This design was run with a modified .lib file in place of the original IHP SG13G2 PDK's. Gate delays, capacitances and power were changed (see the excerpt below), so these are not the results of the original IHP SG13G2. The PDK's .lef, .gds and wire RC files are unchanged.

## config.mk

```make
export PLATFORM = ihp-sg13g2
export DESIGN_NAME = tick_scheduler
export DESIGN_NICKNAME = d
export VERILOG_FILES = /design/src/rtl/tick_sched_pkg.sv /design/src/rtl/tick_channel.sv /design/src/rtl/tick_scheduler.sv
export SDC_FILE = /design/constraint.sdc
export NUM_CORES = 1
export LEC_CHECK = 0
export BUFFER_PORTS_ARGS = -buffer_cell sg13g2_buf_4
export CORE_MARGIN = 25
export CORE_UTILIZATION = 54
export DETAILED_ROUTE_END_ITERATION = 8
export LIB_FILES = /design/modified/sg13g2_stdcell_typ_1p20V_25C.lib
export PLACE_DENSITY = 0.84
export SETUP_SLACK_MARGIN = 0.02
export SYNTH_ARGS = -nofsm -noshare
export SYNTH_HDL_FRONTEND = slang
export SYNTH_HIERARCHICAL = 1
export SYNTH_SLANG_ARGS = --single-unit
```

## constraint.sdc

```tcl
create_clock -name in_clk -period 4.8 [get_ports in_clk]
set_clock_uncertainty 0.15 [all_clocks]
set_input_delay 0.48 -clock in_clk [delete_from_list [all_inputs] [get_ports in_clk]]
set_output_delay 0.48 -clock in_clk [all_outputs]
set_load 0.01 [all_outputs]
```

## src/rtl/tick_sched_pkg.sv

```systemverilog
// ---------------------------------------------------------------------------
// tick_sched_pkg
// Shared types and constants for the tick scheduler slice.
//   ch_state_e  : per-channel FSM states (IDLE / ARM / RUN)
//   cfg_state_e : configuration port FSM states (C_IDLE / C_APPLY)
//   CH_*        : conventional channel assignments for the game logic
//   satExp      : clamps a requested exponent to the prescaler width
// ---------------------------------------------------------------------------
package tick_sched_pkg;

    typedef enum logic [1:0] {
        IDLE = 2'd0,
        ARM  = 2'd1,
        RUN  = 2'd2
    } ch_state_e;

    typedef enum logic {
        C_IDLE  = 1'b0,
        C_APPLY = 1'b1
    } cfg_state_e;

    localparam int CH_BULLET = 0;
    localparam int CH_ENEMY  = 1;
    localparam int CH_DISP   = 2;
    localparam int CH_SPARE  = 3;

    // A period longer than the prescaler can express is meaningless, so
    // oversized exponents collapse to the full counter width.
    function automatic int satExp(input int expVal, input int maxExp);
        return (expVal > maxExp) ? maxExp : expVal;
    endfunction

endpackage

```

## src/rtl/tick_channel.sv

```systemverilog
// ---------------------------------------------------------------------------
// tick_channel
// One tick channel: exponent register, mask compare against the shared
// prescaler and the IDLE/ARM/RUN FSM that produces a registered one-cycle
// tick at a power-of-two period.
// Ports:
//   clk_i, rst_ni   clock, asynchronous active-low reset
//   cnt_i           shared prescaler value
//   pause_i         freeze: no state advance out of ARM, no ticks
//   wr_i            apply a configuration to this channel this cycle
//   wrExp_i         new exponent (already saturated by the caller)
//   wrEn_i          1 = (re)arm the channel, 0 = stop it
//   tick_o          registered one-cycle enable pulse
//   active_o        channel is in RUN
// ---------------------------------------------------------------------------
module tick_channel
    import tick_sched_pkg::*;
#(
    parameter int CNT_W       = 24,
    parameter int EXP_W       = 5,
    parameter int DEFAULT_EXP = 20
) (
    input  logic             clk_i,
    input  logic             rst_ni,
    input  logic [CNT_W-1:0] cnt_i,
    input  logic             pause_i,
    input  logic             wr_i,
    input  logic [EXP_W-1:0] wrExp_i,
    input  logic             wrEn_i,
    output logic             tick_o,
    output logic             active_o
);

    ch_state_e        state_q, state_d;
    logic [EXP_W-1:0] exp_q, exp_d;
    logic             tick_q, tick_d;
    logic [CNT_W-1:0] mask;

    // Mask has the low exp bits set; exponents at or above the counter
    // width simply give an all-ones mask.
    always_comb begin
        mask = '0;
        for (int b = 0; b < CNT_W; b++) begin
            mask[b] = (b < int'(exp_q));
        end
    end

    // Next-state logic. A configuration write takes priority over any tick
    // match in the same cycle, so a write always yields tick_d = 0.
    // ARM waits for the start of a period so the first RUN period is full
    // length; only a zero mask (tick every cycle) ticks on the arming cycle.
    always_comb begin
        state_d = state_q;
        exp_d   = exp_q;
        tick_d  = 1'b0;
        if (wr_i) begin
            if (wrEn_i) begin
                exp_d   = wrExp_i;
                state_d = ARM;
            end else begin
                state_d = IDLE;
            end
        end else if (!pause_i) begin
            unique case (state_q)
                ARM: begin
                    if ((cnt_i & mask) == '0) begin
                        state_d = RUN;
                        tick_d  = (mask == '0);
                    end
                end
                RUN: begin
                    tick_d = ((cnt_i & mask) == mask);
                end
                default: begin
                end
            endcase
        end
    end

    // State, exponent and tick registers.
    always_ff @(posedge clk_i or negedge rst_ni) begin
        if (!rst_ni) begin
            state_q <= IDLE;
            exp_q   <= EXP_W'(DEFAULT_EXP);
            tick_q  <= 1'b0;
        end else begin
            state_q <= state_d;
            exp_q   <= exp_d;
            tick_q  <= tick_d;
        end
    end

    assign tick_o   = tick_q;
    assign active_o = (state_q == RUN);

endmodule

```

## src/rtl/tick_scheduler.sv

```systemverilog
// ---------------------------------------------------------------------------
// tick_scheduler
// Shared free-running prescaler feeding NCH tick channels, each producing a
// one-cycle clock enable at its own power-of-two period. Channels are
// configured at runtime through a two-cycle valid/ready port.
// Ports:
//   in_clk, reset_n      clock, asynchronous active-low reset
//   pause                freeze prescaler, suppress ticks
//   cfg_valid/cfg_ready  configuration handshake
//   cfg_ch               target channel (out-of-range values are ignored)
//   cfg_exp              period exponent, period = 2^cfg_exp cycles
//   cfg_en               1 = enable channel, 0 = disable channel
//   tick                 per-channel one-cycle enable
//   ch_active            per-channel RUN indication
// ---------------------------------------------------------------------------
module tick_scheduler
    import tick_sched_pkg::*;
#(
    parameter int NCH         = 4,
    parameter int CNT_W       = 24,
    parameter int EXP_W       = 5,
    parameter int DEFAULT_EXP = 20
) (
    input  logic                                 in_clk,
    input  logic                                 reset_n,
    input  logic                                 pause,
    input  logic                                 cfg_valid,
    output logic                                 cfg_ready,
    input  logic [$clog2(NCH > 1 ? NCH : 2)-1:0] cfg_ch,
    input  logic [EXP_W-1:0]                     cfg_exp,
    input  logic                                 cfg_en,
    output logic [NCH-1:0]                       tick,
    output logic [NCH-1:0]                       ch_active
);

    localparam int CH_W = $clog2(NCH > 1 ? NCH : 2);

    logic [CNT_W-1:0] cnt_q, cnt_d;
    cfg_state_e       cfgState_q, cfgState_d;
    logic [CH_W-1:0]  latCh_q, latCh_d;
    logic [EXP_W-1:0] latExp_q, latExp_d;
    logic             latEn_q, latEn_d;
    logic             apply;

    // Prescaler wraps naturally at 2^CNT_W; every period divides that, so
    // the wrap never disturbs channel phase.
    always_comb begin
        cnt_d = pause ? cnt_q : cnt_q + CNT_W'(1);
    end

    // Config FSM: latch a request in C_IDLE, write it to the channel in
    // C_APPLY. Exponent saturation happens at latch time so the channel
    // never sees an out-of-range value.
    always_comb begin
        cfgState_d = cfgState_q;
        latCh_d    = latCh_q;
        latExp_d   = latExp_q;
        latEn_d    = latEn_q;
        cfg_ready  = 1'b0;
        apply      = 1'b0;
        unique case (cfgState_q)
            C_IDLE: begin
                cfg_ready = 1'b1;
                if (cfg_valid) begin
                    latCh_d    = cfg_ch;
                    latExp_d   = EXP_W'(satExp(int'(cfg_exp), CNT_W));
                    latEn_d    = cfg_en;
                    cfgState_d = C_APPLY;
                end
            end
            C_APPLY: begin
                apply      = 1'b1;
                cfgState_d = C_IDLE;
            end
            default: begin
                cfgState_d = C_IDLE;
            end
        endcase
    end

    // Prescaler and config registers.
    always_ff @(posedge in_clk or negedge reset_n) begin
        if (!reset_n) begin
            cnt_q      <= '0;
            cfgState_q <= C_IDLE;
            latCh_q    <= '0;
            latExp_q   <= '0;
            latEn_q    <= 1'b0;
        end else begin
            cnt_q      <= cnt_d;
            cfgState_q <= cfgState_d;
            latCh_q    <= latCh_d;
            latExp_q   <= latExp_d;
            latEn_q    <= latEn_d;
        end
    end

    // A latched channel index >= NCH matches no instance, so such
    // requests are accepted and silently dropped.
    for (genvar g = 0; g < NCH; g++) begin : gCh
        tick_channel #(
            .CNT_W      (CNT_W),
            .EXP_W      (EXP_W),
            .DEFAULT_EXP(DEFAULT_EXP)
        ) uChannel (
            .clk_i   (in_clk),
            .rst_ni  (reset_n),
            .cnt_i   (cnt_q),
            .pause_i (pause),
            .wr_i    (apply && (latCh_q == CH_W'(g))),
            .wrExp_i (latExp_q),
            .wrEn_i  (latEn_q),
            .tick_o  (tick[g]),
            .active_o(ch_active[g])
        );
    end

endmodule

```

## ihp-sg13g2_excerpts/config.mk

```make
# From ihp-sg13g2/config.mk (excerpt)
# A value set with ?= is a default, which the design's own settings replace.
export DONT_USE_CELLS += \
sg13g2_lgcp_1 \
sg13g2_sighold \
sg13g2_slgcp_1 \
sg13g2_dfrbp_2
export MIN_ROUTING_LAYER    ?= Metal2
export MAX_ROUTING_LAYER    ?= Metal5
```

## ihp-sg13g2_excerpts/tech.lef

```lef
# From ihp-sg13g2/lef/sg13g2_tech.lef (excerpt)
LAYER Metal2
  TYPE ROUTING ;
  DIRECTION VERTICAL ;
  PITCH 0.48 ;
  WIDTH 0.20 ;
END Metal2
LAYER Metal3
  TYPE ROUTING ;
  DIRECTION HORIZONTAL ;
  PITCH 0.42 ;
  WIDTH 0.20 ;
END Metal3
LAYER Metal4
  TYPE ROUTING ;
  DIRECTION VERTICAL ;
  PITCH 0.48 ;
  WIDTH 0.20 ;
END Metal4
LAYER Metal5
  TYPE ROUTING ;
  DIRECTION HORIZONTAL ;
  PITCH 0.42 ;
  WIDTH 0.20 ;
END Metal5
# From ihp-sg13g2/lef/sg13g2_stdcell.lef (excerpt)
SITE CoreSite
  CLASS CORE ;
  SIZE 0.48 BY 3.78 ;
END CoreSite
```

## ihp-sg13g2_excerpts/setRC.tcl

```tcl
# From ihp-sg13g2/setRC.tcl (excerpt)
# kohm/um and pF/um, for estimates until the routed wires are extracted.
set_layer_rc -layer Metal2 -resistance 2.53519E-03 -capacitance 1.69121E-04
set_layer_rc -layer Metal3 -resistance 1.54329E-03 -capacitance 1.82832E-04
set_layer_rc -layer Metal4 -resistance 6.31424E-04 -capacitance 1.66454E-04
set_layer_rc -layer Metal5 -resistance 6.84051E-04 -capacitance 8.57431E-05
set_wire_rc -signal -resistance 2.07259E-03 -capacitance 1.73072E-04
set_wire_rc -clock -resistance 2.48603E-03 -capacitance 1.44812E-04
```

## ihp-sg13g2_excerpts/modified/cells.lib

```liberty
/* modified .lib: these are not the original PDK's values */
/* Excerpt of the modified library that the flow read. Cells: for some kinds of gate, the type with
   the most instances after synthesis of run 1. It also covers part of the worst setup path after
   synthesis of run 1. Delay tables are given for some arcs of that path, cut to the rows and
   columns near its slews and loads. Where several tables fit an arc's edges, the slowest sets its
   delay; tables that set no delay on this path are left out. Further tables are examples, with
   their first few index points only. Everything else is left out. */
/* /design/modified/sg13g2_stdcell_typ_1p20V_25C.lib (modified) */
library (sg13g2_stdcell_typ_1p20V_25C) {
  delay_model : table_lookup;
  capacitive_load_unit (1,pf);
  leakage_power_unit : "1pW";
  time_unit : "1ns";
  voltage_unit : "1V";
  nom_voltage : 1.2;
  power_lut_template (POWER_7x7ds1) {
    variable_1 : input_transition_time;
    variable_2 : total_output_net_capacitance;
  }
  lu_table_template (TIMING_DELAY_7x7ds1) {
    variable_1 : input_net_transition;
    variable_2 : total_output_net_capacitance;
  }
  power_lut_template (passive_POWER_7x1ds1) {
    variable_1 : input_transition_time;
  }
  cell (sg13g2_a21oi_1) {
    area : 9.072;
    cell_leakage_power : 130.504;
    pin (Y) {
      direction : "output";
      function : "!((A1*A2)+B1)";
      max_capacitance : 0.3;
      timing () {
        related_pin : "A1";
        timing_sense : negative_unate;
        timing_type : combinational;
        cell_rise (TIMING_DELAY_7x7ds1) {
          index_1 ("0.0186, 0.0966");
          index_2 ("0.001, 0.0234, 0.039");
          values ( \
            "0.0408119, 0.155472, 0.2338", \
            "0.0632036, 0.183711, 0.262409" \
          );
        }
      }
      internal_power () {
        related_pin : "B1";
        rise_power (POWER_7x7ds1) {
          index_1 ("0.0186, 0.0966, 0.174");
          index_2 ("0.001, 0.0234, 0.039");
          values ( \
            "0.00418908, 0.00502489, 0.00494779", \
            "0.00407805, 0.00456002, 0.00464974", \
            "0.00436571, 0.00441702, 0.00452817" \
          );
        }
      }
    }
    pin (A1) {
      direction : "input";
      capacitance : 0.00349615;
    }
    pin (A2) {
      direction : "input";
      capacitance : 0.00353741;
    }
    pin (B1) {
      direction : "input";
      capacitance : 0.00333882;
    }
  }
  cell (sg13g2_and2_1) {
    area : 9.072;
    cell_leakage_power : 166.508;
    pin (X) {
      direction : "output";
      function : "(A*B)";
      max_capacitance : 0.3;
      timing () {
        related_pin : "A";
        timing_sense : positive_unate;
        timing_type : combinational;
        cell_rise (TIMING_DELAY_7x7ds1) {
          index_1 ("0.0186, 0.0966");
          index_2 ("0.001, 0.0234, 0.039");
          values ( \
            "0.0855238, 0.174256, 0.230633", \
            "0.127048, 0.217036, 0.273315" \
          );
        }
      }
    }
    pin (A) {
      direction : "input";
      capacitance : 0.00244086;
    }
    pin (B) {
      direction : "input";
      capacitance : 0.00243468;
    }
  }
  cell (sg13g2_buf_4) {
    area : 14.5152;
    cell_leakage_power : 600.49;
    pin (X) {
      direction : "output";
      function : "A";
      max_capacitance : 1.2;
      timing () {
        related_pin : "A";
        timing_sense : positive_unate;
        timing_type : combinational;
        cell_fall (TIMING_DELAY_7x7ds1) {
          index_1 ("0.0186, 0.0966");
          index_2 ("0.001, 0.0936");
          values ( \
            "0.075558, 0.153242", \
            "0.120813, 0.199717" \
          );
        }
      }
    }
    pin (A) {
      direction : "input";
      capacitance : 0.00455364;
    }
  }
  cell (sg13g2_dfrbpq_1) {
    area : 48.9888;
    cell_leakage_power : 883.193;
    pin (Q) {
      direction : "output";
      function : "IQ";
      max_capacitance : 0.3;
      timing () {
        related_pin : "CLK";
        timing_sense : non_unate;
        timing_type : rising_edge;
        cell_rise (TIMING_DELAY_7x7ds1) {
          index_1 ("0.0186, 0.0966, 0.174");
          index_2 ("0.001, 0.0234, 0.039");
          values ( \
            "0.151623, 0.214909, 0.256926", \
            "0.188067, 0.251911, 0.29404", \
            "0.212965, 0.276693, 0.318811" \
          );
        }
      }
    }
    pin (CLK) {
      direction : "input";
      capacitance : 0.00274198;
      internal_power () {
        rise_power (passive_POWER_7x1ds1) {
          index_1 ("0.0186, 0.0966, 0.174");
          values ( \
            "0.0112677, 0.0108737, 0.0109006" \
          );
        }
      }
    }
    pin (D) {
      direction : "input";
      capacitance : 0.00140542;
    }
    pin (RESET_B) {
      direction : "input";
      capacitance : 0.00503579;
    }
    ff (IQ,IQN) {
      clear : "RESET_B'";
      clocked_on : "CLK";
      next_state : "D";
    }
  }
  cell (sg13g2_inv_1) {
    area : 5.4432;
    cell_leakage_power : 112.146;
    pin (Y) {
      direction : "output";
      function : "!(A)";
      max_capacitance : 0.3;
      timing () {
        related_pin : "A";
        timing_sense : negative_unate;
        timing_type : combinational;
        cell_rise (TIMING_DELAY_7x7ds1) {
          index_1 ("0.0186, 0.0966");
          index_2 ("0.001, 0.0234, 0.039");
          values ( \
            "0.0267341, 0.110366, 0.166578", \
            "0.0517834, 0.165593, 0.224045" \
          );
        }
      }
    }
    pin (A) {
      direction : "input";
      capacitance : 0.00272408;
    }
  }
  cell (sg13g2_mux2_1) {
    area : 18.144;
    cell_leakage_power : 234.022;
    pin (X) {
      direction : "output";
      function : "(!S*A0)+(S*A1)";
      max_capacitance : 0.3;
      timing () {
        related_pin : "A0";
        timing_sense : positive_unate;
        timing_type : combinational;
        cell_rise (TIMING_DELAY_7x7ds1) {
          index_1 ("0.0186, 0.0966, 0.174");
          index_2 ("0.001, 0.0234, 0.039");
          values ( \
            "0.0723191, 0.136964, 0.177597", \
            "0.104828, 0.169777, 0.210499", \
            "0.12695, 0.192716, 0.233569" \
          );
        }
      }
    }
    pin (A0) {
      direction : "input";
      capacitance : 0.00266933;
    }
    pin (A1) {
      direction : "input";
      capacitance : 0.00276923;
    }
    pin (S) {
      direction : "input";
      capacitance : 0.0048483;
    }
  }
  cell (sg13g2_nand2b_1) {
    area : 9.072;
    cell_leakage_power : 203.216;
    pin (Y) {
      direction : "output";
      function : "!(!A_N*B)";
      max_capacitance : 0.3;
    }
    pin (A_N) {
      direction : "input";
      capacitance : 0.00181617;
    }
    pin (B) {
      direction : "input";
      capacitance : 0.00245055;
    }
  }
  cell (sg13g2_nand3b_1) {
    area : 12.7008;
    pin (Y) {
      direction : "output";
      function : "!(!A_N*B*C)";
      max_capacitance : 0.3;
      timing () {
        related_pin : "A_N";
        timing_sense : positive_unate;
        timing_type : combinational;
        cell_fall (TIMING_DELAY_7x7ds1) {
          index_1 ("0.0186, 0.0966, 0.174");
          index_2 ("0.001, 0.0234");
          values ( \
            "0.0563496, 0.158402", \
            "0.0797047, 0.181771", \
            "0.0940777, 0.196199" \
          );
        }
      }
    }
    pin (A_N) {
      direction : "input";
      capacitance : 0.00180027;
    }
    pin (B) {
      direction : "input";
      capacitance : 0.0024082;
    }
    pin (C) {
      direction : "input";
      capacitance : 0.00242177;
    }
  }
  cell (sg13g2_nor2_1) {
    area : 7.2576;
    cell_leakage_power : 158.384;
    pin (Y) {
      direction : "output";
      function : "!(A+B)";
      max_capacitance : 0.3;
    }
    pin (A) {
      direction : "input";
      capacitance : 0.00252376;
    }
    pin (B) {
      direction : "input";
      capacitance : 0.00242282;
    }
  }
  cell (sg13g2_nor4_2) {
    area : 21.7728;
    pin (Y) {
      direction : "output";
      function : "!(A+B+C+D)";
      max_capacitance : 0.6;
      timing () {
        related_pin : "C";
        timing_sense : negative_unate;
        timing_type : combinational;
        cell_rise (TIMING_DELAY_7x7ds1) {
          index_1 ("0.0186, 0.0966, 0.174");
          index_2 ("0.001, 0.0468");
          values ( \
            "0.118022, 0.472793", \
            "0.148563, 0.506491", \
            "0.169093, 0.537823" \
          );
        }
      }
    }
    pin (A) {
      direction : "input";
      capacitance : 0.00477987;
    }
    pin (B) {
      direction : "input";
      capacitance : 0.00474524;
    }
    pin (C) {
      direction : "input";
      capacitance : 0.00470781;
    }
    pin (D) {
      direction : "input";
      capacitance : 0.0045932;
    }
  }
  cell (sg13g2_o21ai_1) {
    area : 9.072;
    cell_leakage_power : 134.238;
    pin (Y) {
      direction : "output";
      function : "!((A1+A2)*B1)";
      max_capacitance : 0.3;
      timing () {
        related_pin : "A1";
        timing_sense : negative_unate;
        timing_type : combinational;
        cell_rise (TIMING_DELAY_7x7ds1) {
          index_1 ("0.0186, 0.0966, 0.174");
          index_2 ("0.001, 0.0234, 0.039");
          values ( \
            "0.0568153, 0.190083, 0.281336", \
            "0.0810461, 0.217627, 0.309121", \
            "0.0968014, 0.2412, 0.333029" \
          );
        }
      }
      internal_power () {
        related_pin : "B1";
        rise_power (POWER_7x7ds1) {
          index_1 ("0.0186, 0.0966");
          index_2 ("0.001, 0.0234");
          values ( \
            "0.00307253, 0.00400427", \
            "0.00279428, 0.00357606" \
          );
        }
      }
    }
    pin (A1) {
      direction : "input";
      capacitance : 0.00313554;
    }
    pin (A2) {
      direction : "input";
      capacitance : 0.00310676;
    }
    pin (B1) {
      direction : "input";
      capacitance : 0.00298496;
    }
  }
  cell (sg13g2_or2_1) {
    area : 9.072;
    cell_leakage_power : 174.64;
    pin (X) {
      direction : "output";
      function : "(A+B)";
      max_capacitance : 0.3;
    }
    pin (A) {
      direction : "input";
      capacitance : 0.00204906;
    }
    pin (B) {
      direction : "input";
      capacitance : 0.00190661;
    }
  }
  cell (sg13g2_or4_1) {
    area : 14.5152;
    pin (X) {
      direction : "output";
      function : "(A+B+C+D)";
      max_capacitance : 0.3;
      timing () {
        related_pin : "B";
        timing_sense : positive_unate;
        timing_type : combinational;
        cell_fall (TIMING_DELAY_7x7ds1) {
          index_1 ("0.0186, 0.0966");
          index_2 ("0.001, 0.0234");
          values ( \
            "0.255668, 0.378244", \
            "0.29307, 0.415867" \
          );
        }
      }
    }
    pin (A) {
      direction : "input";
      capacitance : 0.00214792;
    }
    pin (B) {
      direction : "input";
      capacitance : 0.00207263;
    }
    pin (C) {
      direction : "input";
      capacitance : 0.00204544;
    }
    pin (D) {
      direction : "input";
      capacitance : 0.0019773;
    }
  }
  cell (sg13g2_xnor2_1) {
    area : 14.5152;
    cell_leakage_power : 294.098;
    pin (Y) {
      direction : "output";
      function : "!(A^B)";
      max_capacitance : 0.3;
    }
    pin (A) {
      direction : "input";
      capacitance : 0.00624019;
    }
    pin (B) {
      direction : "input";
      capacitance : 0.00564802;
    }
  }
  cell (sg13g2_xor2_1) {
    area : 14.5152;
    pin (X) {
      direction : "output";
      function : "(A^B)";
      max_capacitance : 0.3;
      timing () {
        related_pin : "B";
        timing_sense : positive_unate;
        timing_type : combinational;
        when : "!A";
        cell_rise (TIMING_DELAY_7x7ds1) {
          index_1 ("0.0966, 0.174, 0.3294");
          index_2 ("0.001, 0.0234");
          values ( \
            "0.0923731, 0.206047", \
            "0.110897, 0.224637", \
            "0.138246, 0.252266" \
          );
        }
      }
    }
    pin (A) {
      direction : "input";
      capacitance : 0.00637725;
    }
    pin (B) {
      direction : "input";
      capacitance : 0.00570053;
    }
  }
}
```

(results with the modified .lib)
Use of the excerpt's cells after synthesis of run 1 --
Cells by type:
- a21oi_1 | number 77, area of all instances 698.5 sq um
- o21ai_1 | number 72, area of all instances 653.2 sq um
- dfrbpq_1 | number 65, area of all instances 3184.3 sq um
- nand2b_1 | number 50, area of all instances 453.6 sq um
- inv_1 | number 50, area of all instances 272.2 sq um
- nor2_1 | number 42, area of all instances 304.8 sq um
- nand3b_1 | number 25, area of all instances 317.5 sq um
- xnor2_1 | number 18, area of all instances 261.3 sq um
- mux2_1 | number 17, area of all instances 308.4 sq um
- and2_1 | number 10, area of all instances 90.7 sq um
- nor4_2 | number 9, area of all instances 196.0 sq um
- buf_4 | number 9, area of all instances 130.6 sq um
- or2_1 | number 8, area of all instances 72.6 sq um
- xor2_1 | number 6, area of all instances 87.1 sq um
- or4_1 | number 5, area of all instances 72.6 sq um
- types not in the excerpt (17) | number 245, area of all instances 2446.6 sq um
- total | number 708, area of all instances 9550.0 sq um

Worst setup path after synthesis of run 1, arc by arc --
No wires, ideal clock.
Start of the path: path kind input to register, arrival at the input port 0.4800 ns
Arcs:
- nand3b_1 | arc A_N->Y, edges fall->fall, input slew 0.0000 ns, fanout 1, load 0.0044 pF, cell delay 0.0661 ns
- buf_4 | arc A->X, edges fall->fall, input slew 0.0739 ns, fanout 5, load 0.0196 pF, cell delay 0.1234 ns
- or4_1 | arc B->X, edges fall->fall, input slew 0.0383 ns, fanout 5, load 0.0208 pF, cell delay 0.3737 ns
- nor4_2 | arc C->Y, edges fall->rise, input slew 0.1396 ns, fanout 1, load 0.0058 pF, cell delay 0.1980 ns
- xor2_1 | arc B->X, edges rise->rise, input slew 0.1566 ns, fanout 1, load 0.0014 pF, cell delay 0.1088 ns
End of the path: data arrival time 1.3499 ns, required time 4.5273 ns, path slack 3.1774 ns

(results with the modified .lib)
==> impl_summary.txt, run 1 <==
----------------------------------------------------
[Worst setup path]
  Worst Reg-to-Reg Cells ... 6
  Arr. time, crit path ... 2.24 ns
  Type of the worst setup path ... reg2reg
  Element type at the critical path end ... flop
  Sort of element at the start of the critical path ... flop
  Worst flop-to-flop path startpoint ... cnt_q[1]$_DFFE_PN0N_
  WP data required ... 4.98 ns
  Maximum net fanout on the critical path ... 8
  Setup crit start ... cnt_q[1]$_DFFE_PN0N_

[Power and ir drop]
  Logic gate share of total power ... 0.433
  Net switching fraction of the power ... 0.300
  Final Total Pwr ... 3.09 mW
  Maximum vdd drop ... 8.24 mV
  Internal power ... 2.16 mW
  Reported net switching power ... 929 µW
  Part of the power in the clock network ... 0.218
  Sequential power share ... 0.349
  Leakage power summed over all cells ... 743 nW
  Total power divided by cell area ... 288 nW/µm²

[Timing]
  Setup violators final ... 0
  Max-fanout violation count ... 1
  Final-layout setup total negative slack ... 0 ns
  Final Cycle Share ... 0.431
  Slew @ Worst Pin ... 0.641 ns
  RSZ-0062 raised after global routing ... no
  Final slew viol count ... 0
  Max Clk Rate ... 484 MHz
  Min Tclk post-route ... 2.07 ns
  Hold violation count in the final report ... 0
  Worst rel slew slack ... 0.744

[Synthesis]
  Flip-flop cell with the highest count after synthesis ... dfrbpq_1
  Number of storage elements in the synthesis netlist ... 65
  Combined area of all synthesized cells ... 9550 µm²
  Share of cell area taken by muxes after synthesis ... 0.0323
  Post-synthesis cell type count ... 32
  Compound-Gate Fraction of Synth Area ... 0.188
  Number of warning messages in the yosys log ... 7
  Post-Syn Instances ... 708
  Number of nets produced by synthesis ... 720
  Avg Inst Size Synth ... 13.5 µm²
  Simple-gate area share of the yosys netlist ... 0.345
  Sequential cell area fraction in the yosys report ... 0.333
  Combinational family with the most area after synthesis ... simple AND/OR/NAND/NOR gates
  Xor/xnor cell area share of the yosys netlist ... 0.0365

[Global routing]
  Number of antenna violations at the first check in global routing ... 0
  Wire length of the first global-routing pass ... 36.9 mm
  Number of global-route vias before repair ... 5572
  Overall track demand over capacity in global routing ... 0.0937
  Grt total ovfl ... 0
  Largest net degree at the start of global routing ... 17

[Die]
  Cell row count ... 34
  I/O pin count ... 21
  Initial Util ... 0.561
  Die Height ... 183 µm
  Tapcell Cnt ... 0
  Die X-Extent ... 183 µm
  Overall die area ... 33500 µm²
  Core Area ... 17000 µm²

[Layout]
  Fraction of final layout cells sized beyond drive strength 1 ... 0.0805
  Layout overhead on the synthesized area ... 12.2%
  Nets ... 831
  Antenna diode count ... 0

[Clock network]
  Clock latency on the worst-skew pair ... 0.45 ns
  CTS Root Cell ... buf_4
  TritonCTS buffer count ... 17
  CTS tree ... built
  Setup bufs post-CTS ... 0
  Clock Tree Buf Depth ... 2
  Total of hold buffers inserted after clock tree synthesis ... 0
  Post-cts resize count ... 0
  Clock-pin slew of the registers on the worst-case setup and hold paths ... 0.04 ns
  H-Tree Level Count ... 4
  Clock Sink Count ... 65

[Min path]
  Worst min-delay path startpoint ... cfg_exp[2]
  Class of the tightest hold or removal check ... in2reg
  Number of cells on the worst hold path ... 3

[Drt]
  Drt initial violations ... 537
  Total detailed-routing wirelength ... 23.4 mm
  Number of DRC violations after detailed routing ... 0
  Avg Vias per Cell ... 7.28
  Detailed Routing Iterations Pass 1 ... 5
  Routed length per instance ... 28.2 µm
  Antenna-violating nets left ... 0
  Vias ... 6059

[Flow run]
  Number of max-cap violations ... 0

[Place]
  RD Place Congestion ... 0.544
  Number of buffer cells added on primary ports ... 20
  HPWL after detailed placement ... 17.9 mm

[Status]
  Violations in the final reports ... fanout limit
  Outcome ... finished with violations

----------------------------------------------------
-- flip-flops by register name, summed over array words and instances, names as in the netlist --
register / count
gCh.uChannel/tick_o: 4
latCh_q: 2
gCh.uChannel/exp_q: 20
cnt_q: 24
cfgState_q: 1
latEn_q: 1
latExp_q: 5
gCh.uChannel/state_q: 8
-- cells in the mapped netlist, drive strengths merged (20+ instances only) --
library cell / number / area share
a21oi: 77 / 0.073
o21ai: 72 / 0.068
dfrbpq: 65 / 0.33
inv: 54 / 0.032
nand2b: 50 / 0.047
nand2: 47 / 0.036
nor2: 46 / 0.036
nand3: 37 / 0.035
nor4: 34 / 0.049
nor3: 32 / 0.034
a22oi: 27 / 0.031
nand3b: 25 / 0.033
buf: 23 / 0.033
nor2b: 20 / 0.022
-- cell type report --
cell class,instances,area (µm²)
fill,862,6310
multi-input combinational,566,5750
sequential,65,3180
timing repair buffer,115,980
clock buffer,32,501
inverter,54,301
-- metal layers --
layer	routed length (µm)	global-route usage
Metal2	10600	0.235
Metal3	9950	0.142
Metal4	2750	0.0103
Metal5	116	0
-- path summary, 6_finish.rpt --
kind                                                         to  slack [ns]
max                                       cnt_q[17]$_DFFE_PN0N_        2.73
max reg2reg                               cnt_q[17]$_DFFE_PN0N_        2.73
max in group asynchronous                  cnt_q[5]$_DFFE_PN0N_        3.27
min reg2reg                gCh[2].uChannel/exp_q[2]$_DFFE_PN1P_        0.13
min in group asynchronous               latExp_q[1]$_DFFE_PN0P_        0.10
min                                     latExp_q[2]$_DFFE_PN0P_        0.07
-- critical path: stages, from the launching register on --
cell	delay [ns]
dfrbpq_1	0.26
buf_1	0.27
buf_1	0.25
nand3b_1	0.20
or4_1	0.47
nor4_2	0.22
xor2_1	0.13
-- per-stage QoR --
step / area (µm²) / setup WS, ns / std cells / hold WS, ns / utilization
4_1_cts: 10700 / 2.79 / 832 / 0.0459 / 0.630
3_5_place_dp: 10200 / 2.69 / 800 / 0.114 / 0.600
3_3_place_gp: 10200 / 2.81 / 800 / 0.0976 / 0.600
2_1_floorplan: 9550 / 3.18 / 708 / 0.121 / -
6_report: 10700 / 2.73 / 832 / 0.0684 / 0.630
5_1_grt: 10700 / 2.65 / 832 / 0.0307 / 0.630
-- cells by family after synthesis --
kind of cell | after synthesis
flip-flops | 65
multiplexers | 17
buffers and inverters | 77
AO/OA/AOI/OAI | 188
AND/OR/NAND/NOR | 337
XOR/XNOR | 24
-- power by group through the flow --
stage	logic [mW]	clock network [mW]	registers, mW
after floorplan	1.06	0	1.07
after global routing	1.44	0.705	1.09
after CTS	1.31	0.680	1.08
final	1.34	0.674	1.08
after detailed placement	1.30	0	1.09
after global placement	1.26	0	1.08
-- placed cells by master (no fill, tap or decap), drive strengths merged, types with 5 or more instances in the layout --
cell type  netlist  layout
a21o            12      12
a21oi           77      77
a22oi           27      27
and2            10      10
buf             23     147
dfrbpq          65      65
inv             54      54
mux2            17      17
nand2           47      47
nand2b          50      50
nand3           37      37
nand3b          25      25
nand4           17      17
nor2            46      46
nor2b           20      20
nor3            32      32
nor4            34      34
o21ai           72      72
or2              8       8
or4              5       5
xnor2           18      18
xor2             6       6
Note: power is estimated with default switching activity, not from simulation.
==> run 2: changes to the inputs <==
- PLACE_DENSITY: 0.84 -> 0.87
- clock period: 4.8 -> 1.87 ns (I/O delays scaled with it)
(results with the modified .lib)
==> run 2 against run 1 <==
  * The run still ends with fanout limit unresolved
  * Setup slack lost 2.5 ns
  * Via count up 3.5%
  * Wire length increased by 5.0%
  * Worst hold slack improved by 0.079 ns
==> impl_summary.txt, run 2 (synthesis gave the netlist of run 1 again) <==
----------------------------------------------------
[Die]
  Tapcell Cnt ... 0 (unchanged)
  Die Height ... 183 µm (unchanged)
  Overall die area ... 33500 µm² (unchanged)
  Die X-Extent ... 183 µm (unchanged)
  Initial Util ... 0.561 (unchanged)
  I/O pin count ... 21 (unchanged)
  Cell row count ... 34 (unchanged)
  Core Area ... 17000 µm² (unchanged)

[Worst setup path]
  Sort of element at the start of the critical path ... input port (was flop)
  Element type at the critical path end ... flop (unchanged)
  Maximum net fanout on the critical path ... 7 (was 8)
  Critical Path Slowest Stage Cell ... dlygate4sd3_1 (was or4_1)
  WP data required ... 2.06 ns (was 4.98 ns)
  Worst-path cell chain ... dlygate4sd3_1, buf_4, nand2b_1, buf_1, a21oi_1, a22oi_1, dlygate4sd3_1, inv_1 (was buf_1, buf_1, nand3b_1, or4_1, nor4_2, xor2_1)
  Arr. time, crit path ... 1.85 ns (was 2.24 ns)
  Highest cell delay on the worst timing path ... 0.50 ns (was 0.47 ns)
  Cell repeated most along the worst path ... dlygate4sd3_1 (was buf_1)
  Type of the worst setup path ... in2reg (was reg2reg)

[Timing]
  Worst rel slew slack ... 0.809 (was 0.744)
  Min Tclk post-route ... 1.65 ns
  Final slew viol count ... 0 (unchanged)
  Max Clk Rate ... 604 MHz
  Slew @ Worst Pin ... 0.479 ns (was 0.641 ns)
  Setup violators final ... 0 (unchanged)
  Max-fanout violation count ... 1 (unchanged)
  Final-layout setup total negative slack ... 0 ns (unchanged)
  Hold violation count in the final report ... 0 (unchanged)
  Final Cycle Share ... 0.885
  RSZ-0062 raised after global routing ... no (unchanged)

[Clock network]
  Clock Sink Count ... 65 (unchanged)
  CTS Root Cell ... buf_4 (unchanged)
  Clock-pin slew of the registers on the worst-case setup and hold paths ... 0.04 ns (about the same)
  TritonCTS buffer count ... 17 (unchanged)
  Clock Tree Buf Depth ... 2 (unchanged)
  Clock latency on the worst-skew pair ... 0.46 ns (was 0.45 ns)
  H-Tree Level Count ... 4 (unchanged)
  CTS tree ... built (unchanged)

[Power and ir drop]
  Leakage power summed over all cells ... 731 nW (was 743 nW)
  Maximum vdd drop ... 9.81 mV (was 8.24 mV)
  Total power divided by cell area ... 728 nW/µm² (was 288 nW/µm²)

[Drt]
  Routed length per instance ... 28.6 µm (was 28.2 µm)
  Avg Vias per Cell ... 7.28 (about the same)
  Total detailed-routing wirelength ... 24.6 mm (was 23.4 mm)
  Metal3 Wirelength ... 10.3 mm (was 9.95 mm)
  Detailed Routing Iterations Pass 1 ... 5 (unchanged)
  Antenna-violating nets left ... 0 (unchanged)
  Vias ... 6272 (was 6059)
  Drt initial violations ... 751 (was 537)
  Wire length on Metal4 ... 3.15 mm (was 2.75 mm)
  Number of DRC violations after detailed routing ... 0 (unchanged)
  Total routed wire length on the Metal2 layer ... 11.0 mm (was 10.6 mm)

[Min path]
  Class of the tightest hold or removal check ... reg2reg (was in2reg)

[Layout]
  Most frequent standard cell in the layout excluding fill and tap cells ... buf_1 (unchanged)
  Layout overhead on the synthesized area ... 16.3% (was 12.2%)
  Cell area after layout ... 11100 µm² (was 10700 µm²)
  Top register by number of flip-flops ... cnt_q (unchanged)
  Nets ... 861 (was 831)
  Top flop regs ... cnt_q (24), gCh.uChannel/exp_q (20), gCh.uChannel/state_q (8) (unchanged)
  Antenna diode count ... 0 (unchanged)
  FF/Latch Area ... 3180 µm² (unchanged)
  Fraction of final layout cells sized beyond drive strength 1 ... 0.0893 (was 0.0805)
  Most frequent cells in the layout ... buf_1 (114), a21oi_1 (77), o21ai_1 (72) (was buf_1 (110), a21oi_1 (77), o21ai_1 (72))
  Combined area of the multi-input logic cells ... 5750 µm² (unchanged)
  Fill cell total of the finished layout ... 803 (was 862)
  Max FFs per register ... 24 (unchanged)

[Global routing]
  Number of antenna violations at the first check in global routing ... 0 (unchanged)
  Overall track demand over capacity in global routing ... 0.101 (was 0.0937)
  Wire length of the first global-routing pass ... 39.6 mm (was 36.9 mm)
  Largest net degree at the start of global routing ... 17 (unchanged)
  Number of global-route vias before repair ... 5859 (was 5572)
  Grt total ovfl ... 0 (unchanged)

[Place]
  Number of buffer cells added on primary ports ... 20 (unchanged)
  RD Place Congestion ... 0.551 (was 0.544)
  Post-Place Cell Area ... 10300 µm² (was 10200 µm²)
  HPWL after detailed placement ... 18.0 mm (was 17.9 mm)

[Status]
  Violations in the final reports ... fanout limit (unchanged)
  Outcome ... finished with violations (unchanged)

[Flow run]
  Number of max-cap violations ... 0 (unchanged)

----------------------------------------------------
## run 2: cell count changes in the layout (fill, tap and decap cells not counted), sizes merged
cell / change
buf: +14
dlygate4sd3: +16
## run 2: final timing paths
check / from / end / slack (ns) / cells past startpoint
worst max-delay path: cfg_valid / latExp_q[0]$_DFFE_PN0P_ / 0.22 / 8
worst min-delay path: gCh[2].uChannel/exp_q[4]$_DFFE_PN1P_ / gCh[2].uChannel/exp_q[4]$_DFFE_PN1P_ / 0.15 / 2
worst max register to register: gCh[3].uChannel/exp_q[2]$_DFFE_PN1P_ / gCh[3].uChannel/tick_o$_DFF_PN0_ / 0.22 / 7
worst min register to register: gCh[2].uChannel/exp_q[4]$_DFFE_PN1P_ / gCh[2].uChannel/exp_q[4]$_DFFE_PN1P_ / 0.15 / 2
max in group asynchronous: reset_n / gCh[3].uChannel/exp_q[3]$_DFFE_PN0P_ / 0.64 / 4
min in group asynchronous: reset_n / gCh[2].uChannel/exp_q[1]$_DFFE_PN0P_ / 0.29 / 2
## run 2: area by class of cell
| cell class | instances | share of cell area |
|---|---|---|
| multi-input cells | 566 | 0.518 |
| flip-flops and latches | 65 | 0.287 |
| inverters | 54 | 0.0271 |
| clock buffers | 32 | 0.0451 |
| repair buffers | 145 | 0.123 |
## run 2: critical path: cells and delay by family
kind / cells / cell delay [ns]
simple gates: 1 / 0.11
compound gates: 2 / 0.25
buf+inv: 5 / 1.31
## run 2: per-layer routing
layer   vias to the layer above  GRT usage  share of wire
Metal2                     2858      0.253           0.45
Metal1                     2871          -              -
Metal5                        -          0         0.0056
Metal4                       27     0.0128           0.13
Metal3                      516      0.150           0.42
## run 2: timing repair
item,CTS,global route
endpoints found under the hold margin,17,0
hold buffers,16,0
setup buffers,0,0
resized for setup,0,0
## run 2: through the flow
stage | setup WS (ns) | total power [mW] | std cells | hold WS, ns | util
2_1_floorplan | 0.329 | 5.47 | 708 | 0.107 | -
3_3_place_gp | 0.315 | 6.05 | 814 | 0.122 | 0.608
3_5_place_dp | 0.257 | 6.17 | 814 | 0.130 | 0.608
4_1_cts | 0.243 | 7.99 | 862 | 0.142 | 0.652
5_1_grt | 0.115 | 8.47 | 862 | 0.170 | 0.652
6_report | 0.215 | 8.09 | 862 | 0.148 | 0.652
## run 2: power breakdown
part	switching, mW	internal [mW]
clock network	0.470	1.28
logic	1.59	1.96
registers	0.388	2.41
==> run 3: changes to the inputs <==
- CORE_ASPECT_RATIO: not set -> 1.5
(results with the modified .lib)
==> run 3 against run 2 <==
  * The run still ends with fanout limit unresolved
  * Worst hold slack improved by 0.0021 ns
  * Setup slack got worse by 0.069 ns
  * Sequential power about the same
  * Critical path depth increased by 1
  * Largest cell class unchanged
  * Maximum frequency decreased by 4.0%
  * Highest routed layer unchanged
  * Global-route usage decreased by 0.27 points
  * Clock power increased by 70%
  * Combinational power about the same
==> impl_summary.txt, run 3 (synthesis gave the netlist of run 1 again) <==
----------------------------------------------------
[Power and ir drop]
  Reported net switching power ... 2.55 mW (was 2.44 mW)
  Internal power ... 6.78 mW (was 5.64 mW)
  Sequential power share ... 0.299 (was 0.346)
  Leakage power summed over all cells ... 716 nW (was 731 nW)
  Total power divided by cell area ... 811 nW/µm² (was 728 nW/µm²)
  Final Total Pwr ... 9.33 mW (was 8.09 mW)
  Part of the power in the clock network ... 0.318 (was 0.216)
  Net switching fraction of the power ... 0.274 (was 0.302)
  Logic gate share of total power ... 0.383 (was 0.438)
  Maximum vdd drop ... 14.9 mV (was 9.81 mV)

[Drt]
  Number of DRC violations after detailed routing ... 0 (unchanged)
  Total routed wire length on the Metal2 layer ... 11.2 mm (was 11.0 mm)
  Total detailed-routing wirelength ... 24.7 mm (was 24.6 mm)
  Vias ... 6464 (was 6272)
  Metal3 Wirelength ... 9.18 mm (was 10.3 mm)
  Routed length per instance ... 28.7 µm (was 28.6 µm)
  Wire length on Metal4 ... 4.17 mm (was 3.15 mm)
  Antenna-violating nets left ... 0 (unchanged)
  Avg Vias per Cell ... 7.51 (was 7.28)
  Detailed Routing Iterations Pass 1 ... 5 (unchanged)
  Drt initial violations ... 843 (was 751)

[Layout]
  Most frequent standard cell in the layout excluding fill and tap cells ... buf_1 (unchanged)
  Fraction of final layout cells sized beyond drive strength 1 ... 0.0987 (was 0.0893)
  Top flop regs ... cnt_q (24), gCh.uChannel/exp_q (20), gCh.uChannel/state_q (8) (unchanged)
  Cell area after layout ... 11500 µm² (was 11100 µm²)
  Layout overhead on the synthesized area ... 20.4% (was 16.3%)
  Top register by number of flip-flops ... cnt_q (unchanged)
  Most frequent cells in the layout ... buf_1 (105), a21oi_1 (77), o21ai_1 (72) (was buf_1 (114), a21oi_1 (77), o21ai_1 (72))
  Max FFs per register ... 24 (unchanged)
  Nets ... 860 (was 861)
  Antenna diode count ... 0 (unchanged)

[Timing]
  Hold violation count in the final report ... 0 (unchanged)
  Setup violators final ... 0 (unchanged)
  Slew @ Worst Pin ... 0.551 ns (was 0.479 ns)
  RSZ-0062 raised after global routing ... no (unchanged)
  Worst rel slew slack ... 0.780 (was 0.809)
  Max Clk Rate ... 580 MHz (was 604 MHz)
  Min Tclk post-route ... 1.72 ns (was 1.65 ns)
  Final Cycle Share ... 0.922 (was 0.885)
  Max-fanout violation count ... 1 (unchanged)
  Final slew viol count ... 0 (unchanged)
  Final-layout setup total negative slack ... 0 ns (unchanged)

[Worst setup path]
  WP data required ... 2.01 ns (was 2.06 ns)
  Arr. time, crit path ... 1.86 ns (was 1.85 ns)
  Critical Path Slowest Stage Cell ... dlygate4sd3_1 (unchanged)
  Type of the worst setup path ... in2reg (unchanged)
  Buffers & Inverters on Critical Path ... 3 (was 5)
  Cell repeated most along the worst path ... a21oi_1 (was dlygate4sd3_1)
  Sort of element at the start of the critical path ... input port (unchanged)
  Element type at the critical path end ... flop (unchanged)
  Worst-path cell chain ... dlygate4sd3_1, buf_4, buf_1, a21oi_1, nand2b_1, nor4_1, nand4_1, or3_1, a21oi_1 (was dlygate4sd3_1, buf_4, nand2b_1, buf_1, a21oi_1, a22oi_1, dlygate4sd3_1, inv_1)
  Maximum net fanout on the critical path ... 8 (was 7)
  Category of cells accounting for the largest share of critical-path delay ... buffers and inverters (unchanged)
  Highest cell delay on the worst timing path ... 0.45 ns (was 0.50 ns)

[Clock network]
  Total of hold buffers inserted after clock tree synthesis ... 16 (unchanged)
  Clock Sink Count ... 65 (unchanged)
  Clock latency on the worst-skew pair ... 0.41 ns (was 0.46 ns)
  TritonCTS buffer count ... 17 (unchanged)
  H-Tree Level Count ... 4 (unchanged)
  Clock Tree Buf Depth ... 2 (unchanged)
  CTS tree ... built (unchanged)
  CTS Root Cell ... buf_8 (was buf_4)
  Clock-pin slew of the registers on the worst-case setup and hold paths ... 0.04 ns (about the same)
  Setup bufs post-CTS ... 0 (unchanged)
  Post-cts resize count ... 0 (unchanged)

[Die]
  Overall die area ... 33800 µm² (was 33500 µm²)
  Cell row count ... 42 (was 34)
  Core Area ... 17100 µm² (was 17000 µm²)
  Initial Util ... 0.557 (was 0.561)
  Die Height ... 213 µm (was 183 µm)
  I/O pin count ... 21 (unchanged)
  Tapcell Cnt ... 0 (unchanged)
  Die X-Extent ... 159 µm (was 183 µm)

[Place]
  HPWL after detailed placement ... 18.3 mm (was 18.0 mm)
  RD Place Congestion ... 0.554 (was 0.551)
  Number of buffer cells added on primary ports ... 20 (unchanged)
  Post-Place Cell Area ... 10400 µm² (was 10300 µm²)

[Global routing]
  Wire length of the first global-routing pass ... 38.3 mm (was 39.6 mm)
  Largest net degree at the start of global routing ... 17 (unchanged)
  Grt total ovfl ... 0 (unchanged)
  Overall track demand over capacity in global routing ... 0.0982 (was 0.101)
  Number of antenna violations at the first check in global routing ... 0 (unchanged)
  Number of global-route vias before repair ... 5730 (was 5859)

[Min path]
  Class of the tightest hold or removal check ... reg2reg (unchanged)

[Status]
  Outcome ... finished with violations (unchanged)
  Violations in the final reports ... fanout limit (unchanged)

[Flow run]
  Number of max-cap violations ... 0 (unchanged)

----------------------------------------------------
run 3: cell count changes in the layout (fill, tap and decap cells not counted), sizes merged:
cell	previous run	this run
buf	161	160
run 3: final cells by class:
| type | instances | area [µm²] |
|---|---|---|
| Clock buffer | 32 | 858 |
| Fill cell | 820 | 5650 |
| Inverter | 54 | 301 |
| Multi-Input combinational cell | 566 | 5750 |
| Sequential cell | 65 | 3180 |
| Timing Repair Buffer | 144 | 1400 |
run 3: per-layer routing:
layer | part of all wire | up-vias | track usage
Metal5 | 0.0072 | - | 0
Metal2 | 0.45 | 2912 | 0.271
Metal1 | - | 2877 | -
Metal3 | 0.37 | 649 | 0.126
Metal4 | 0.17 | 26 | 0.0166
run 3: power by group through the flow:
| stage | Sequential [mW] | Clock, mW | Combinational, mW |
|---|---|---|---|
| after floorplan | 2.74 | 0 | 2.73 |
| after global placement | 2.77 | 0 | 3.28 |
| after detailed placement | 2.79 | 0 | 3.39 |
| after CTS | 2.77 | 2.99 | 3.48 |
| after global routing | 2.82 | 3.07 | 3.78 |
| final | 2.79 | 2.97 | 3.57 |
run 3: stage by stage:
stage	hold WS, ns	std cells	setup WS, ns	utilization
5_1_grt	0.165	861	0.0858	0.671
2_1_floorplan	0.107	708	0.329	-
3_5_place_dp	0.142	813	0.249	0.605
3_3_place_gp	0.128	813	0.238	0.605
4_1_cts	0.151	861	0.204	0.671
6_report	0.150	861	0.146	0.671
run 3: final timing paths:
check                      depth (start not counted)  slack, ns             startpoint                                      to
max                                                9       0.15                  pause  gCh[2].uChannel/state_q[1]$_DFFE_PN0P_
max reg2reg                                        5       0.21  cnt_q[10]$_DFFE_PN0N_                   cnt_q[22]$_DFFE_PN0N_
min                                                1       0.15   cnt_q[7]$_DFFE_PN0N_                    cnt_q[7]$_DFFE_PN0N_
max in group asynchronous                          4       0.61                reset_n                    cnt_q[0]$_DFFE_PN0N_
min in group asynchronous                          2       0.35                reset_n        gCh[0].uChannel/tick_o$_DFF_PN0_
min reg2reg                                        1       0.15   cnt_q[7]$_DFFE_PN0N_                    cnt_q[7]$_DFFE_PN0N_
run 3: worst reg2reg max path, stage by stage (launching register included):
cell and delay, ns:
dfrbpq_1 0.22, buf_1 0.24, nand4_1 0.16, nor4_1 0.51, nand4_1 0.17, xnor2_1 0.10
